File: src/rtl/ram_fix_dp.sv
// Simple dual-port synchronous RAM with byte-lane writes, 1- or 2-cycle read latency,
// selectable read-during-write result and a zeroing sweep after reset or on request.
module ram_fix_dp #(
    parameter int ADDR_WIDTH = 6,
    parameter int DATA_WIDTH = 32,
    parameter int RD_LATENCY = 1,
    parameter int RDW_MODE   = 0
) (
    input  logic                    clk_i,
    input  logic                    rst_ni,
    input  logic                    wr_en_i,
    input  logic [ADDR_WIDTH-1:0]   wr_addr_i,
    input  logic [DATA_WIDTH-1:0]   wr_data_i,
    input  logic [DATA_WIDTH/8-1:0] wr_be_i,
    input  logic                    rd_en_i,
    input  logic [ADDR_WIDTH-1:0]   rd_addr_i,
    output logic [DATA_WIDTH-1:0]   rd_data_o,
    output logic                    rd_valid_o,
    input  logic                    clr_i,
    output logic                    busy_o
);

    localparam int RAM_DEPTH = 1 << ADDR_WIDTH;
    localparam int NB        = DATA_WIDTH / 8;
    localparam logic [ADDR_WIDTH:0] LAST_CNT = (ADDR_WIDTH+1)'(RAM_DEPTH - 1);
    localparam logic [ADDR_WIDTH:0] CNT_ONE  = (ADDR_WIDTH+1)'(1);

    if ((DATA_WIDTH % 8) != 0 || DATA_WIDTH < 8) begin : gen_bad_width
        $error("ram_fix_dp: DATA_WIDTH must be a non-zero multiple of 8");
    end
    if (RD_LATENCY != 1 && RD_LATENCY != 2) begin : gen_bad_latency
        $error("ram_fix_dp: RD_LATENCY must be 1 or 2");
    end

    typedef enum logic {
        INIT,
        IDLE
    } state_e;

    state_e                state_q, state_d;
    logic [ADDR_WIDTH:0]   cnt_q, cnt_d;

    logic [DATA_WIDTH-1:0] mem_q [RAM_DEPTH];

    logic                  ramWe;
    logic [ADDR_WIDTH-1:0] ramAddr;
    logic [DATA_WIDTH-1:0] ramData;
    logic [NB-1:0]         ramBe;

    logic                  rdAccept;
    logic                  wrAccept;
    logic [DATA_WIDTH-1:0] rdWord;

    logic                  valid1_q;
    logic [DATA_WIDTH-1:0] data1_q;

    always_ff @(posedge clk_i or negedge rst_ni) begin
        if (!rst_ni) begin
            state_q <= INIT;
            cnt_q   <= '0;
        end else begin
            state_q <= state_d;
            cnt_q   <= cnt_d;
        end
    end

    // The sweep leaves INIT on the same edge that zeroes the last word.
    always_comb begin
        state_d = state_q;
        cnt_d   = cnt_q;
        unique case (state_q)
            INIT: begin
                cnt_d = cnt_q + CNT_ONE;
                if (cnt_q == LAST_CNT) begin
                    state_d = IDLE;
                end
            end
            IDLE: begin
                if (clr_i) begin
                    state_d = INIT;
                    cnt_d   = '0;
                end
            end
            default: begin
                state_d = INIT;
                cnt_d   = '0;
            end
        endcase
    end

    assign busy_o   = (state_q == INIT);
    assign rdAccept = rd_en_i && (state_q == IDLE);
    assign wrAccept = wr_en_i && (state_q == IDLE);

    always_comb begin
        ramWe   = 1'b0;
        ramAddr = wr_addr_i;
        ramData = wr_data_i;
        ramBe   = wr_be_i;
        if (state_q == INIT) begin
            ramWe   = 1'b1;
            ramAddr = cnt_q[ADDR_WIDTH-1:0];
            ramData = '0;
            ramBe   = '1;
        end else begin
            ramWe   = wr_en_i;
        end
    end

    always_ff @(posedge clk_i) begin
        if (ramWe) begin
            for (int i = 0; i < NB; i++) begin
                if (ramBe[i]) begin
                    mem_q[ramAddr][8*i +: 8] <= ramData[8*i +: 8];
                end
            end
        end
    end

    // In new-data mode a same-address write is merged lane by lane into the read result.
    always_comb begin
        rdWord = mem_q[rd_addr_i];
        if (RDW_MODE == 1 && wrAccept && (wr_addr_i == rd_addr_i)) begin
            for (int i = 0; i < NB; i++) begin
                if (wr_be_i[i]) begin
                    rdWord[8*i +: 8] = wr_data_i[8*i +: 8];
                end
            end
        end
    end

    always_ff @(posedge clk_i or negedge rst_ni) begin
        if (!rst_ni) begin
            valid1_q <= 1'b0;
            data1_q  <= '0;
        end else begin
            valid1_q <= rdAccept;
            if (rdAccept) begin
                data1_q <= rdWord;
            end
        end
    end

    if (RD_LATENCY == 2) begin : gen_lat2
        logic                  valid2_q;
        logic [DATA_WIDTH-1:0] data2_q;

        always_ff @(posedge clk_i or negedge rst_ni) begin
            if (!rst_ni) begin
                valid2_q <= 1'b0;
                data2_q  <= '0;
            end else begin
                valid2_q <= valid1_q;
                if (valid1_q) begin
                    data2_q <= data1_q;
                end
            end
        end

        assign rd_valid_o = valid2_q;
        assign rd_data_o  = data2_q;
    end else begin : gen_lat1
        assign rd_valid_o = valid1_q;
        assign rd_data_o  = data1_q;
    end

endmodule

File: config.mk
export PLATFORM = ihp-sg13g2
export DESIGN_NAME = ram_fix_dp
export DESIGN_NICKNAME = d
export VERILOG_FILES = /design/src/rtl/ram_fix_dp.sv
export SDC_FILE = /design/constraint.sdc
export NUM_CORES = 2
export LEC_CHECK = 0
export BUFFER_PORTS_ARGS = -buffer_cell sg13g2_buf_4
export CAP_MARGIN = 25
export CORE_ASPECT_RATIO = 1.25
export CORE_MARGIN = 35
export CORE_UTILIZATION = 56
export DETAILED_ROUTE_END_ITERATION = 7
export PLACE_DENSITY = 0.81
export SETUP_SLACK_MARGIN = 0.3
export SYNTH_ARGS = -nofsm -noshare
export SYNTH_HDL_FRONTEND = slang
export SYNTH_SLANG_ARGS = --single-unit
File: constraint.sdc
create_clock -name clk_i -period 1.4 [get_ports clk_i]
set_clock_uncertainty 0.2 [all_clocks]
set_input_delay 0.07 -clock clk_i [delete_from_list [all_inputs] [get_ports clk_i]]
set_output_delay 0.07 -clock clk_i [all_outputs]
set_load 0.01 [all_outputs]
==> run metrics <==
result of the run=finished, violations left; violated checks=negative hold slack, max-fanout violations, negative setup slack; relative max-transition margin=80.84%; max-capacitance violation count=0; buffer type at the clock tree root=sg13g2_buf_16; Final Total Pwr=0.1666 W; total wire length after detailed routing=about 400 mm; fraction of layout instances using a drive strength above 1=19.67%; number of DRC violations after detailed routing=0; P_leak=8387 nW; setup ws final=-326.7 ps; count of different cell masters after synthesis=42; Area growth syn-to-layout=24.52%; average size of a mapped cell=roughly 29 um2; Crit path required time=~1500 ps; footprint of the multi-input gates=just under 0.07 mm2; width of the die=584.8 um; Arrival @ worst endpoint=1850 ps; clock-pin transition on the worst setup and hold timing paths=30 ps; Diodes inserted=0; leading cell types in the layout, fill and taps excluded=sg13g2_mux2_1, sg13g2_dfrbpq_1, sg13g2_tiehi, sg13g2_buf_8, sg13g2_mux4_1; worst hold path stage count=5; final critical delay including setup and external delays=1727 ps; vias per cell=6.500; element type at the critical path end=register; Tcrit/Tclk final=123.3%; number of I/O pins=87; Final Hold Violating Endpoints=9; CP Max Fanout=6; Worst IR Drop VDD=around 30 mV; wire length of the first global-routing pass=slightly below 600 mm; final max-slew violation count=0; leading cell type in the layout, fill and taps excluded=sg13g2_mux2_1; number of global-route vias before repair=66.18k; Final setup viols=approximately 2.1k; length of routed Metal3 wiring=167.0 mm; number of input and output port buffers inserted=86; number of antenna violations at the first check in global routing=4; clock latency reported for the late side of the worst-skew pair=roughly 460 ps; number of rows created at floorplan=~170; length of routed Metal4 wiring=21.08 mm; number of nets with antenna violations after detailed routing=0; number of max-fanout violations in the final report=1; startpoint kind of the worst setup timing path=register; H-tree level count=6; Seq/Total Area, Yosys=55.16%; post-detailed-placement half-perimeter wirelength=298.3 mm; Tap Count=0; net total in the final layout=9754; grt ovf=0; DRT Pass-1 Iters=5; Fmax achieved=0.5792 GHz; total core area=between 0.3 and 0.4 mm2; die boundary height=just over 700 um; sink count of the clock tree=2089; Clock Tree Buf Depth=4; overall fraction of global-route tracks in use=12.02%; FILL cells=around 12k; Cell Area, Synth=0.1855 mm2; reg2reg path depth=11; post-placement setup slack=-554.2 ps; type of the tightest min-delay check=input port to register; detailed-routing wirelength on Metal2=218.1 mm; final hold slack=-126.6 ps; initial core utilization=56.45%; slew at the pin with the worst max-slew slack=about 480 ps; Worst Setup Path Type=register to register; via count of the routed design=~63k; register bit count reported by yosys=about 2.1k; post-synthesis cell count=6436; footprint of the flip-flops and latches=approximately 0.10 mm2; largest net degree at the start of global routing=17; unrepaired setup endpoints after global routing=yes; global placer's final weighted congestion=0.5075; CTS tree=built; total clock buffers created by CTS=343; power density relative to cell area=between 700 and 800 mW/mm2; starting DRC count in detailed routing=4074; yosys synthesis warning count=1; overall die area=0.4173 mm2; final routed wire length divided by cell count=41.81 um
[synth_stat cells, drive strengths merged]
library cell | instances | area share [%]
a21o | 9 | 0.062
a21oi | 37 | 0.19
a221oi | 11 | 0.086
a22oi | 65 | 0.38
and2 | 68 | 0.33
and3 | 9 | 0.062
buf | 820 | 8.0
dfrbpq | 2089 | 55
inv | 12 | 0.044
mux2 | 2125 | 21
mux4 | 566 | 12
nand2 | 258 | 1.3
nand2b | 59 | 0.35
nand3 | 56 | 0.27
nand3b | 16 | 0.11
nand4 | 22 | 0.13
nor2 | 96 | 0.44
nor2b | 22 | 0.12
nor3 | 17 | 0.087
nor4 | 14 | 0.082
o21ai | 38 | 0.19
or2 | 19 | 0.094
or3 | 1 | 0.0068
or4 | 1 | 0.0078
tiehi | 1 | 0.0039
xnor2 | 3 | 0.023
xor2 | 2 | 0.016
[registers in the layout, indices dropped and copies added, names as in the netlist]
| signal | flops |
|---|---|
| rd_valid_o | 1 |
| cnt_q | 7 |
| mem_q | 2048 |
| rd_data_o | 32 |
| state_q | 1 |
[final timing paths]
check / to / from / slack [ps]
min reg2reg: mem_q[44][13] / mem_q[44][13] / 110
max reg2reg: rd_data_o[22] / state_q / -330
min: rd_data_o[17] / rd_en_i / -130
min in group asynchronous: rd_data_o[3] / rst_ni / 170
max in group asynchronous: rd_data_o[5] / rst_ni / 440
max: rd_data_o[22] / state_q / -330
[what timing repair did]
item,4_1_cts,5_1_grt
endpoints found under the setup margin,2119,2119
setup buffers,47,40
hold buffers,42,2
resized for setup,116,98
pin swaps,55,43
hold endpoints to repair,2114,46
[worst max-delay path: stages, from the launching register on]
cell and delay, ps:
sg13g2_dfrbpq_2 220, sg13g2_buf_2 100, sg13g2_buf_8 80, sg13g2_nand3b_1 130, sg13g2_buf_4 130, sg13g2_nor2_2 90, sg13g2_buf_2 110, sg13g2_buf_8 90
sg13g2_nand4_1 150, sg13g2_buf_4 140, sg13g2_o21ai_1 80, sg13g2_nor4_1 80
[routing by layer]
| metal | vias to the layer above | GRT usage, % | share of wire [%] |
|---|---|---|---|
| Metal5 | - | 0 | 0.056 |
| Metal4 | 29 | 0.8472 | 5.2 |
| Metal3 | 2000 | 18.02 | 41 |
| Metal2 | 30840 | 30.37 | 54 |
| Metal1 | 30310 | - | - |
[final cells by class]
class | instances | share of cell area (%)
multi-input cells | 3514 | 29.64
repair buffers | 1693 | 12.49
clock inverters | 1 | 0.002356
flip-flops and latches | 2089 | 44.29
clock buffers | 362 | 7.107
tie cells | 2048 | 6.433
inverters | 12 | 0.03691
[through the flow]
stage                     std cells  area, um2  TNS [ps]  util [%]  hold slack (ps)
after global routing           9719     231000   -590270     70.29           -271.4
after floorplan                8483     200600    -49450         -           -32.99
after CTS                      9677     229800   -354970     69.90           -241.3
after global placement         9219     211400   -534230     64.30            76.06
final                          9719     231000   -460340     70.29           -126.6
after detailed placement       9225     211400   -609080     64.31            77.22
[kinds of logic (layout without fill, tap and decap cells)]
logic type             count (synthesis)  in the layout  synth area share [%]
multiplexers                        2691           2691                 32.40
flip-flops                          2089           2089                 55.16
buffers and inverters                832           2068                 8.065
AND/OR/NAND/NOR                      658            658                 3.430
AO/OA/AOI/OAI                        160            160                0.9032
XOR/XNOR                               5              5               0.03912
other                                  1           2048              0.003912
[power by group]
group | total [W] | internal, W | switching, W
combinational | 0.0232 | 0.0130 | 0.0101
clock | 0.0563 | 0.0376 | 0.0187
sequential | 0.0872 | 0.0857 | 0.00152
total | 0.167 | 0.136 | 0.0303
Power figures use the tool's default switching activity.
